--- src/rtl/nabp_angle_pkg.sv ---
// rtl/nabp_angle_pkg.sv - shared projection-angle constants, feeder states and sweep-length helper
package nabp_angle_pkg;

   localparam int kAngleLength = 8;
   localparam int kAngle45     = 45;
   localparam int kAngle135    = 135;
   localparam int kAngle180    = 180;

   typedef enum logic [1:0] {
      S_IDLE = 2'd0,
      S_WAIT = 2'd1,
      S_ACK  = 2'd2,
      S_FIN  = 2'd3
   } feeder_state_t;

   // Angles issued by one sweep: ceil((a_end - a_start) / a_step).
   function automatic int sweep_count(input int a_start, input int a_step, input int a_end);
      return (a_end - a_start + a_step - 1) / a_step;
   endfunction

endpackage

--- src/rtl/nabp_angle_feeder.sv ---
// rtl/nabp_angle_feeder.sv - answers swap-control angle requests with the next angle of a programmed sweep
// Optional saturating stall counter output: define NABP_ANGLE_FEEDER_STALL_CNT_EN.
module nabp_angle_feeder
   import nabp_angle_pkg::*;
#(
   parameter int ANGLE_WIDTH = kAngleLength,
   parameter int ANGLE_START = 0,
   parameter int ANGLE_STEP  = 1,
   parameter int ANGLE_END   = kAngle180
) (
   input  logic                   clk,
   input  logic                   reset_n,
   input  logic                   start,
   input  logic                   hs_next_angle,
   output logic [ANGLE_WIDTH-1:0] hs_angle,
   output logic                   hs_next_angle_ack,
   output logic                   busy,
   output logic                   done,
   output logic [ANGLE_WIDTH:0]   angle_cnt
`ifdef NABP_ANGLE_FEEDER_STALL_CNT_EN
   ,
   output logic [31:0]            stall_cycles
`endif
);

   localparam logic [ANGLE_WIDTH-1:0] L_START = ANGLE_WIDTH'(ANGLE_START);
   localparam logic [ANGLE_WIDTH:0]   L_STEP  = (ANGLE_WIDTH+1)'(ANGLE_STEP);
   localparam logic [ANGLE_WIDTH:0]   L_END   = (ANGLE_WIDTH+1)'(ANGLE_END);
   localparam logic [ANGLE_WIDTH:0]   L_ONE   = (ANGLE_WIDTH+1)'(1);

   feeder_state_t          r_state;
   logic [ANGLE_WIDTH-1:0] r_angle;
   logic                   r_ack;
   logic                   r_busy;
   logic                   r_done;
   logic [ANGLE_WIDTH:0]   r_cnt;

   // One extra bit so the end-of-sweep compare cannot wrap.
   logic [ANGLE_WIDTH:0]   w_next_angle;
   logic                   w_more;

   assign w_next_angle = {1'b0, r_angle} + L_STEP;
   assign w_more       = (w_next_angle < L_END);

   always_ff @(posedge clk or negedge reset_n) begin
      if (!reset_n) begin
         r_state <= S_IDLE;
         r_angle <= L_START;
         r_ack   <= 1'b0;
         r_busy  <= 1'b0;
         r_done  <= 1'b0;
         r_cnt   <= '0;
      end else begin
         r_ack <= 1'b0;
         case (r_state)
            S_IDLE: begin
               if (start) begin
                  r_cnt   <= '0;
                  r_done  <= 1'b0;
                  r_busy  <= 1'b1;
                  r_state <= S_WAIT;
               end
            end
            S_WAIT: begin
               if (hs_next_angle) begin
                  if (r_cnt == '0) begin
                     r_ack   <= 1'b1;
                     r_angle <= L_START;
                     r_cnt   <= L_ONE;
                     r_state <= S_ACK;
                  end else if (w_more) begin
                     r_ack   <= 1'b1;
                     r_angle <= w_next_angle[ANGLE_WIDTH-1:0];
                     r_cnt   <= r_cnt + L_ONE;
                     r_state <= S_ACK;
                  end else begin
                     r_state <= S_FIN;
                  end
               end
            end
            // Swap control drops its request on the ack, so the request is not looked at here.
            S_ACK: r_state <= S_WAIT;
            S_FIN: begin
               r_done  <= 1'b1;
               r_busy  <= 1'b0;
               r_state <= S_IDLE;
            end
            default: r_state <= S_IDLE;
         endcase
      end
   end

   assign hs_angle          = r_angle;
   assign hs_next_angle_ack = r_ack;
   assign busy              = r_busy;
   assign done              = r_done;
   assign angle_cnt         = r_cnt;

`ifdef NABP_ANGLE_FEEDER_STALL_CNT_EN
   logic [31:0] r_stall;

   always_ff @(posedge clk or negedge reset_n) begin
      if (!reset_n) begin
         r_stall <= '0;
      end else if (r_state == S_IDLE && start) begin
         r_stall <= '0;
      end else if (r_state == S_WAIT && !hs_next_angle && r_busy && r_stall != 32'hFFFF_FFFF) begin
         r_stall <= r_stall + 32'd1;
      end
   end

   assign stall_cycles = r_stall;
`endif

endmodule

--- config.mk ---
export PLATFORM = asap7
export DESIGN_NAME = nabp_angle_feeder
export DESIGN_NICKNAME = d
export VERILOG_FILES = /design/src/rtl/nabp_angle_pkg.sv /design/src/rtl/nabp_angle_feeder.sv
export SDC_FILE = /design/constraint.sdc
export NUM_CORES = 1
export LEC_CHECK = 0
export BUFFER_PORTS_ARGS = -buffer_cell BUFx2_ASAP7_75t_R
export CAP_MARGIN = 30
export CORE_ASPECT_RATIO = 0.7
export CORE_UTILIZATION = 35
export CORNER = TC
export CTS_BUF_LIST = BUFx8_ASAP7_75t_R
export CTS_CLUSTER_DIAMETER = 5
export DETAILED_ROUTE_END_ITERATION = 10
export GPL_ROUTABILITY_DRIVEN = 0
export GPL_TIMING_DRIVEN = 0
export SETUP_SLACK_MARGIN = 50.0
export SYNTH_ARGS = -nofsm -noshare
export SYNTH_HDL_FRONTEND = slang
export SYNTH_SLANG_ARGS = --single-unit
--- constraint.sdc ---
# times in ps, capacitances in fF
create_clock -name clk -period 350 [get_ports clk]
set_clock_uncertainty 10 [all_clocks]
set_input_delay 70 -clock clk [delete_from_list [all_inputs] [get_ports clk]]
set_output_delay 70 -clock clk [all_outputs]
set_load 10 [all_outputs]
# ---- Word level (Yosys, flattened, before mapping)
# Index checks and enable logic that the tools add are counted.
# Widths: inputs -> output; s select.
dict set report word_totals {
  register_bits 22
  inputBits 4
  output_inout_bits 20
  word_cells 44
}
dict set report op_classes {
  addsub 2
  order_cmp 1
  eq_ne 6
  muxes 20
  n_reduce_logical 9
}
# op count
set ops {}
lappend ops {{$mux 9} 4}
lappend ops {{$pmux 9 s2} 1}
lappend ops {{$mux 8} 2}
lappend ops {{$add 8x1->9 const B} 1}
lappend ops {{$add 9x1->9 const B} 1}
lappend ops {{$logic_not 9->1} 1}
lappend ops {{$lt 9x8->1 const B} 1}
lappend ops {{$mux 1} 8}
lappend ops {{$pmux 2 s4} 1}
lappend ops {{$reduce_bool 2->1} 3}
lappend ops {{$eq 2x2->1 const B} 2}
lappend ops {{$mux 2} 2}
lappend ops {{$ne 2x2->1 const B} 2}
lappend ops {{$pmux 1 s2} 2}
lappend ops {{$reduce_and 2->1} 2}
lappend ops {{$reduce_and 4->1} 1}
lappend ops {{$ne 3x3->1 const B} 1}
lappend ops {{$reduce_and 3->1} 1}
lappend ops {{$eq 2x1->1 const B} 1}
lappend ops {{$logic_not 2->1} 1}

# ---- Longest topological paths before layout
# Gate-level depths: netlist (run 1).
dict set report logic_depth {
  ltp_word 6
  ltp_mapped 10
  depth_no_buf 7
}

# ---- Worst setup path after synthesis (run 1)
# OpenSTA, ideal clock, no wires.
dict set report synth_timing {
  path_kind {register -> register}
  start {reg r_angle[0] (netlist: hs_angle[0])}
  end {reg r_angle[1] (netlist: hs_angle[1])}
  setup_ps 28.1
  arrival_ps 307.2
  required_ps 311.9
  slack_ps 4.7
  stages_incl_launch_ff 9
  n_path_buf 2
  period_less_slack_ps 345.3
  cell_sequence {DFFASRHQNx1 > BUFx6f > OR5x1 > OA21x2 > OR3x2 > OA21x2 > BUFx6f > OA211x2 > OAI22x1}
}
dict set report synth_between {
  elab_chain_len 4
  word_cells_on_any_way 6
  cone_classes {1 x add/sub; 1 x order compare; 2 x mux; 2 x reduce/logical}
}
# item line
set synth_rtl {}
lappend synth_rtl {{start, declared} nabp_angle_feeder.sv:32} ;# logic [ANGLE_WIDTH-1:0] r_angle;
lappend synth_rtl {{start signal, assigned} nabp_angle_feeder.sv:73} ;# r_angle <= w_next_angle[ANGLE_WIDTH-1:0];
lappend synth_rtl {{$add 8x1->9 (*)} nabp_angle_feeder.sv:42} ;# assign w_next_angle = {1'b0, r_angle} + L_STEP;
lappend synth_rtl {{$lt 9x8->1} nabp_angle_feeder.sv:43} ;# assign w_more = (w_next_angle < L_END);
lappend synth_rtl {{$reduce_bool 2->1 (no line)} -}
lappend synth_rtl {{$reduce_and 3->1 (no line)} -}
# Every way passes the cells marked *; elsewhere a longest branch is shown, timed or not. The select of a mux whose other input is x is not followed.
# A chain may end at the register's enable or synchronous reset.

# ---- Worst setup path after layout (run 1)
# Ends and elaborated chain as after synthesis.

==> key figures, run 1 <==
Logic synthesis
  • XOR/XNOR Fraction of Synth Area: 0.849%
  • Yosys reg bits: 22
  • Compound-Gate Fraction of Synth Area: 23.8%
  • Top cell type's share of synthesized area: 40.5%
  • Yosys cell types: 29
  • Post-Syn Area per Cell: 0.133 um2
  • Fraction of the mapped netlist area in adder cells: 0%
  • Post-synthesis simple-gate area fraction: 24.7%
  • Synth Instances: 155
  • Area contributors post-synth: DFFASRHQNx1 (40%), OAI22x1 (5.7%), OA211x2 (5.7%), INVx1 (5.3%), AND3x1 (3.8%)
  • Top cell type by total area after synthesis: DFFASRHQNx1
  • Yosys warning total: 1
  • Seq/Total Area, Yosys: 40.5%
  • Synthesized cell area: 20.6 um2
  • Largest family of logic cells by synthesized area: simple AND/OR/NAND/NOR gates

CTS
  • Clock sinks: 22
  • Clk Latency, worst-skew pair: 46 ps
  • H-tree levels: 1
  • Clk root buf: BUFx8
  • CTS Buf Count: 3
  • Reg clk slew, reported paths: 16 ps
  • CTS tree: built
  • Longest Clk Path Bufs: 2

Placement
  • DP Area: 24.6 um2
  • Post-detail-place hpwl: 307 um
  • IO Port Bufs: 23

Cells and area
  • Fin util: 49.5%
  • Fin area: 28.1 um2
  • Fraction of layout cells with a size suffix above 1: 38.5%
  • Area of the multi-input gates: 10.2 um2
  • Seq. cell area: 8.34 um2
  • N_diodes: 0
  • Area grow syn2layout: 36.2%
  • Fill cell count: 324
  • Nets: 231

Timing
  • RSZ-0062 raised after global routing: true
  • Min Tclk post-route: 337 ps
  • Rel. slew slack: 69.4%
  • Fmax: 2.97 GHz
  • Tcrit/Tclk final: 96.3%
  • Worst slew pin tran: 97.9 ps
  • Final max-slew violation count: 0
  • WHS: 26.5 ps
  • Final setup fails: 0
  • Total negative slack: 0 ps
  • Hold Violations, Final: 0

Floorplanning
  • Die Height: 8.42 um
  • Die area: 94.0 um2
  • CORE AREA: 56.7 um2
  • Site Rows: 23
  • Chip width: 11.2 um
  • Initial cell density of the core: 36.4%
  • I/O pin count: 24

Route
  • Via total after detailed routing: 1685
  • Final WL: 439 um
  • DRT antenna net count: 0
  • Drt wl/cell: 1.61 um
  • Drt drc: 0
  • Post-DR vias/cell: 6.19
  • DR pass1 iterations: 4
  • Iter 0 DRT Violations: 52

GRT
  • First-pass GRT wire length: 717 um
  • Pin count of the biggest net entering global routing: 23
  • Global Route Usage Sum: 5.97%
  • Grt ovf: 0
  • Vias in the first global route: 1549

Setup path
  • Slowest cell on the critical path: DFFASRHQNx1
  • CP Max Fanout: 5
  • Critical Path RT: 368 ps
  • Crit path buf inv count: 2
  • Max stage delay on crit path: 60 ps
  • CP Launch Type: register
  • CP Capture Type: register
  • Crit path cell chain: BUFx6f -> OR5x1 -> OA21x2 -> OR3x2 -> OA21x2 -> BUFx6f -> OA211x2 -> OAI22x1
  • Worst setup path class: register to register
  • Crit path DAT: 355 ps
  • Crit-path leading delay family: compound AO/OA/AOI/OAI gates

Power and ir drop
  • Pleak: 24.3 nW
  • Pwr dens: 18800 mW/mm2
  • Power Total: 0.529 mW
  • Max VDD drop: 0.00484 V

Job
  • Max-Cap Viols: 0

Outcome
  • Status: completed

Hold path
  • Min-Delay Path Class: input pin to asynchronous set/reset pin
power by group:
| group | internal, mW | switching (mW) | total (mW) |
|---|---|---|---|
| clock network | 0.0388 | 0.0238 | 0.0626 |
| logic | 0.144 | 0.204 | 0.348 |
| registers | 0.0944 | 0.0238 | 0.118 |
| total | 0.277 | 0.252 | 0.529 |
synthesized netlist by cell type (all sizes together):
master / count
AND3: 10
AOI22: 1
NOR3: 1
AND5: 1
OR3: 6
OR5: 5
BUF: 9
OR2: 3
AOI21: 4
OA21: 7
INV: 26
OAI22: 8
OR4: 5
DFFASRHQN: 22
AO21: 9
NAND2: 9
TIEHI: 1
XNOR2: 1
AND2: 2
OA211: 10
AND4: 3
NOR2: 8
OAI21: 4
per-stage QoR:
step / setup WS [ps] / std cells
finish: 13.0 / 272
global route: 3.98 / 272
CTS: 12.8 / 268
detailed placement: -9.57 / 245
global placement: -9.79 / 245
floorplan: 5.23 / 176
area by class of cell:
type                            instances  share of cell area (%)
Inverter                               26                    4.31
Sequential cell                        22                    29.7
Tie cell                               22                    3.43
Timing Repair Buffer                   46                    15.1
Multi-Input combinational cell         97                    36.5
Buffer                                  9                    3.74
Clock buffer                            4                    2.49
Tap cell                               46                    4.78
worst paths after layout:
check | from | endpoint | slack (ps) | cells after the start
setup / recovery | hs_angle[0] | hs_angle[1] | 13 | 8
hold / removal | reset_n | hs_angle[1] | 26 | 1
setup reg to reg | hs_angle[0] | hs_angle[1] | 13 | 8
hold reg to reg | done | done | 52 | 1
max in group asynchronous | reset_n | done | 281 | 1
min in group clk | hs_next_angle | r_state[0] | 45 | 3
metal layers:
metal / routed length (um) / up-vias / track usage [%]
M4: 39 / 18 / 2.11
M3: 186 / 99 / 10.1
M2: 196 / 908 / 15.4
M7: 0 / - / 0
M1: - / 660 / -
M5: 16 / 0 / 1.77
M6: 0 / 0 / 0
cell usage in the layout (no fill, tap or decap), drive strengths merged:
cell type / n
BUF: 59
INV: 26
DFFASRHQN: 22
TIEHI: 22
OA211: 10
AND3: 10
AO21: 9
NAND2: 9
OAI22: 8
NOR2: 8
OA21: 7
OR3: 6
OR5: 5
OR4: 5
OAI21: 4
AOI21: 4
AND4: 3
OR2: 3
AND2: 2
XNOR2: 1
AOI22: 1
NOR3: 1
AND5: 1
state kept, by name, indices dropped and copies added (netlist names):
register           count
angle_cnt              9
hs_angle               8
r_state                2
busy                   1
done                   1
hs_next_angle_ack      1
cell families after synthesis:
group	count (synthesis)
simple gates	53
compound gates	43
buf+inv	35
flops	22
xor+xnor	1
other cells	1
what timing repair did:
item	CTS	global route
setup endpoints to repair	19	20
hold buffers	0	0
setup buffers	18	4
gates resized for setup	5	11
pin swaps	10	15
gates cloned	1	0
worst reg2reg max path, stage delays in order (launching register included):
cell and delay, ps:
DFFASRHQNx1 60, BUFx6f 22, OR5x1 57, OA21x2 32, OR3x2 43, OA21x2 25, BUFx6f 21, OA211x2 38
OAI22x1 13
Power figures use the tool's default switching activity.
==> run 2: changes to the inputs <==
- CORE_ASPECT_RATIO: 0.7 -> not set
- CORE_MARGIN: not set -> 0.75
==> run 2 against run 1 <==
  * Non-clock buffer count increased by 1
  * Die area fell by 11%
  * Cell count up 4.0%
  * Combinational power decreased by 4%
  * Sequential power is essentially flat
  * Register-to-register slack worse by 3 ps
  * Worst hold slack better by 0.75 ps
  * Critical path depth unchanged
  * Critical endpoint is now hs_angle[2]
==> key figures, run 2 (synthesized netlist as in run 1, its figures left out) <==
Outcome
  • Status: completed

Route
  • DR pass1 iterations: 2
  • M4 routed WL: 31 um
  • Post-DR vias/cell: 6.16
  • Via total after detailed routing: 1743
  • Drt wl/cell: 1.57 um
  • Final WL: 445 um
  • DRT antenna net count: 0
  • Iter 0 DRT Violations: 36
  • Drt drc: 0
  • M3 WL post-DR: 218 um
  • WL M2: 184 um

Floorplanning
  • I/O pin count: 24
  • Site Rows: 28
  • Die Height: 9.17 um
  • Die area: 84.1 um2
  • Initial cell density of the core: 35.8%
  • CORE AREA: 57.6 um2
  • Chip width: 9.17 um

Setup path
  • Crit-path leading delay family: compound AO/OA/AOI/OAI gates
  • Crit path DAT: 358 ps
  • Critical Path RT: 368 ps
  • CP Launch Type: register
  • Slowest cell on the critical path: DFFASRHQNx1
  • CP Capture Type: register
  • Crit path cell chain: BUFx6f -> OR5x1 -> OA21x2 -> OR3x2 -> OA21x2 -> BUFx6f -> OA211x2 -> OAI22x1
  • Worst setup path class: register to register
  • Max stage delay on crit path: 61 ps
  • Crit path buf inv count: 2
  • CP Max Fanout: 5

GRT
  • Pin count of the biggest net entering global routing: 23
  • Global Route Usage Sum: 6.73%
  • First-pass GRT wire length: 742 um
  • Grt ovf: 0
  • Vias in the first global route: 1628

Timing
  • Hold Violations, Final: 0
  • Rel. slew slack: 68.7%
  • WHS: 27.2 ps
  • Final max-slew violation count: 0
  • Fmax: 2.94 GHz
  • Min Tclk post-route: 340 ps
  • Tcrit/Tclk final: 97.2%
  • Worst slew pin tran: 100 ps
  • RSZ-0062 raised after global routing: true
  • Total negative slack: 0 ps
  • Final setup fails: 0

CTS
  • CTS tree: built
  • CTS Buf Count: 3
  • Reg clk slew, reported paths: 17 ps
  • H-tree levels: 1
  • Hold Buf Count CTS: 0
  • Clock sinks: 22
  • Longest Clk Path Bufs: 2
  • Clk root buf: BUFx8
  • Clk Latency, worst-skew pair: 46 ps

Placement
  • IO Port Bufs: 23
  • Post-detail-place hpwl: 303 um

Power and ir drop
  • Max VDD drop: 0.00297 V
  • Pleak: 24.2 nW
  • Pwr dens: 18200 mW/mm2

Cells and area
  • Area grow syn2layout: 36.9%
  • Fill cell count: 330
  • Leading cell types in the layout, fill and taps excluded: INVx1 (24), BUFx2 (24), BUFx3 (22), DFFASRHQNx1 (22), TIEHIx1 (22)
  • N_diodes: 0
  • Max FFs per register: 9
  • Fraction of layout cells with a size suffix above 1: 38.8%
  • Nets: 232

Hold path
  • Min-Delay Path Class: input pin to asynchronous set/reset pin

Job
  • Max-Cap Viols: 0
## run 2: final timing paths
kind	depth (start not counted)	to	slack [ps]	start
max	8	hs_angle[2]	10	hs_angle[0]
min	1	angle_cnt[6]	27	reset_n
min in group clk	3	r_state[0]	45	hs_next_angle
max in group asynchronous	1	hs_angle[3]	280	reset_n
min reg2reg	1	done	52	done
max reg2reg	8	hs_angle[2]	10	hs_angle[0]
## run 2: metal layers
metal	global-route usage (%)	part of all wire (%)	vias to the layer above
M1	-	-	661
M3	13.6	49	93
M4	1.63	7.0	15
M6	0	0	0
M2	15.3	41	974
M7	0	0	-
M5	1.96	2.2	0
## run 2: cell type report
type | instances | area, um2 | share of cell area [%]
multi-input combinational | 97 | 10.2 | 36.3
sequential | 22 | 8.34 | 29.6
timing repair buffer | 47 | 4.08 | 14.5
tap | 56 | 1.63 | 5.79
inverter | 26 | 1.21 | 4.29
buffer | 9 | 1.05 | 3.72
tie | 22 | 0.962 | 3.41
clock buffer | 4 | 0.700 | 2.48
## run 2: worst reg2reg max path, stage by stage (launching register included)
cell and delay (ps):
DFFASRHQNx1 61, BUFx6f 23, OR5x1 58, OA21x2 32, OR3x2 40, OA21x2 25, BUFx6f 21, OA211x2 39
OAI22x1 14
## run 2: stage by stage
step	setup WS (ps)	std cells	utilization, %	total power, mW	area [um2]
floorplan	5.23	176	-	0.363	21.6
global placement	-11.5	255	43.2	0.407	24.9
detailed placement	-12.1	255	43.2	0.407	24.9
CTS	11.0	280	48.3	0.508	27.8
global route	3.01	283	49.0	0.534	28.2
finish	9.91	283	49.0	0.515	28.2
## run 2: power breakdown
part | leakage (nW) | internal (mW) | switching (mW)
sequential | 3.44 | 0.0945 | 0.0243
clock | 0.955 | 0.0388 | 0.0239
combinational | 19.8 | 0.133 | 0.200
## run 2: timing repair
item,4_1_cts,5_1_grt
pin swaps,14,6
endpoints found under the hold margin,0,0
setup buffers,20,3
cloned,1,0
gates resized for setup,7,6
setup endpoints to repair,19,20
==> run 3: changes to the inputs <==
- CORE_UTILIZATION: 35 -> 63
- GPL_TIMING_DRIVEN: 0 -> not set
- PLACE_DENSITY: not set -> 0.88
- clock period: 350 -> 398 ps (I/O delays scaled with it)
==> run 3 against run 2 <==
  * Fmax up 1.4%
  * First-iteration DRC count rose to 3.0 times the previous value
  * Non-clock buffer count down 24
  * Count of clock-buffer cells in the layout down 1
  * Cell count down 14%
  * Sequential power down 8%
  * Setup slack better by 53 ps
==> key figures, run 3 (synthesized netlist as in run 1, its figures left out) <==
CTS
  • H-tree levels: 1
  • Clock sinks: 22
  • Reg clk slew, reported paths: 16 ps
  • Hold Buf Count CTS: 0
  • CTS Buf Count: 3
  • Clk root buf: BUFx8
  • Longest Clk Path Bufs: 2
  • CTS tree: built
  • Clk Latency, worst-skew pair: 45 ps

Cells and area
  • N_diodes: 0
  • Fraction of layout cells with a size suffix above 1: 31.5%
  • Max FFs per register: 9
  • Leading cell types in the layout, fill and taps excluded: INVx1 (25), BUFx2 (23), DFFASRHQNx1 (22), TIEHIx1 (22), OA211x2 (10)
  • Commonest non-fill, non-tap cell in the layout: INVx1
  • Area grow syn2layout: 21.2%
  • Nets: 209
  • Non-Filler Instances: 243

Floorplanning
  • CORE AREA: 30.6 um2
  • Site Rows: 20
  • I/O pin count: 24
  • Die area: 52.1 um2
  • Die Height: 7.22 um
  • Initial cell density of the core: 67.3%
  • Chip width: 7.22 um

Timing
  • Worst slew pin tran: 94.8 ps
  • Total negative slack: 0 ps
  • Tcrit/Tclk final: 84.3%
  • Final max-slew violation count: 0
  • Rel. slew slack: 70.4%
  • Final setup fails: 0
  • Min Tclk post-route: 336 ps
  • RSZ-0062 raised after global routing: false
  • Fmax: 2.98 GHz
  • Hold Violations, Final: 0

Route
  • Via total after detailed routing: 1659
  • DR pass1 iterations: 4
  • Post-DR vias/cell: 6.83
  • Final WL: 390 um
  • Iter 0 DRT Violations: 108
  • Drt drc: 0
  • Drt wl/cell: 1.60 um
  • DRT antenna net count: 0

Setup path
  • Slowest cell on the critical path: DFFASRHQNx1
  • Crit path cell chain: OR5x1 -> OA21x2 -> OR3x2 -> OA21x2 -> OA211x2 -> OAI22x1
  • CP Capture Type: register
  • Max stage delay on crit path: 69 ps
  • Crit path DAT: 351 ps
  • Critical Path Most Common Cell: OA21x2
  • Worst setup path class: register to register
  • CP Max Fanout: 9
  • CP Launch Type: register
  • Critical Path RT: 414 ps

Power and ir drop
  • Power Total: 0.401 mW
  • Max VDD drop: 0.00839 V
  • Pleak: 18.6 nW
  • Pwr dens: 16100 mW/mm2

Placement
  • Post-detail-place hpwl: 298 um
  • IO Port Bufs: 23
  • Dpl cells: 233

GRT
  • Grt ovf: 0
  • Vias in the first global route: 1454
  • First-pass GRT wire length: 648 um
  • Pin count of the biggest net entering global routing: 23
  • Global Route Usage Sum: 9.83%

Hold path
  • Min-Delay Path Class: input pin to asynchronous set/reset pin

Job
  • Max-Cap Viols: 0

Outcome
  • Status: completed
[run 3: worst max-delay path: cells and delay by family (launching register included)]
kind | cells | cell delay, ps
AO/OA/AOI/OAI | 4 | 124
AND/OR/NAND/NOR | 2 | 111
flip-flops | 1 | 69
[run 3: final cells by class]
cell class / instances / area, um2
tie cells: 22 / 0.962
clock buffers: 3 / 0.525
multi-input cells: 98 / 10.3
well taps: 40 / 1.17
repair buffers: 32 / 2.46
inverters: 26 / 1.20
flip-flops and latches: 22 / 8.34
fillers: 134 / 5.66
[run 3: where the power goes]
group	total, mW	switching (mW)	internal (mW)
registers	0.110	0.0264	0.0832
clock network	0.0450	0.0193	0.0257
logic	0.246	0.163	0.0834
[run 3: worst paths after layout]
check / start / end / slack (ps) / depth (start not counted)
hold reg to reg: angle_cnt[8] / angle_cnt[8] / 50 / 1
setup reg to reg: hs_angle[4] / hs_angle[1] / 62 / 6
setup / recovery: hs_angle[4] / hs_angle[1] / 62 / 6
min in group clk: angle_cnt[8] / angle_cnt[8] / 50 / 1
max in group asynchronous: reset_n / angle_cnt[5] / 319 / 1
hold / removal: reset_n / hs_angle[3] / 36 / 1
[run 3: repair_timing]
action                                  4_1_cts  5_1_grt
gates cloned                                  0        1
endpoints found under the setup margin        6        5
resized for setup                             1        1
setup buffers                                 2        4
[run 3: per-layer routing]
| metal | vias to the layer above | track usage [%] | wire length, um |
|---|---|---|---|
| M1 | 617 | - | - |
| M2 | 875 | 23.1 | 136 |
| M3 | 144 | 19.2 | 198 |
| M4 | 23 | 2.31 | 40 |
| M5 | 0 | 3.92 | 15 |
| M6 | 0 | 0 | 0 |
| M7 | - | 0 | 0 |
[run 3: through the flow]
step | hold WS, ps | worst slack, ps | util, % | cell area [um2]
floorplan | 47.8 | 52.7 | - | 21.5
detailed placement | 50.6 | 42.7 | 77.7 | 23.8
CTS | 37.7 | 52.8 | 80.0 | 24.5
global route | 38.0 | 57.0 | 81.5 | 25.0
finish | 36.4 | 62.4 | 81.5 | 25.0
global placement | 50.5 | 47.0 | 77.7 | 23.8
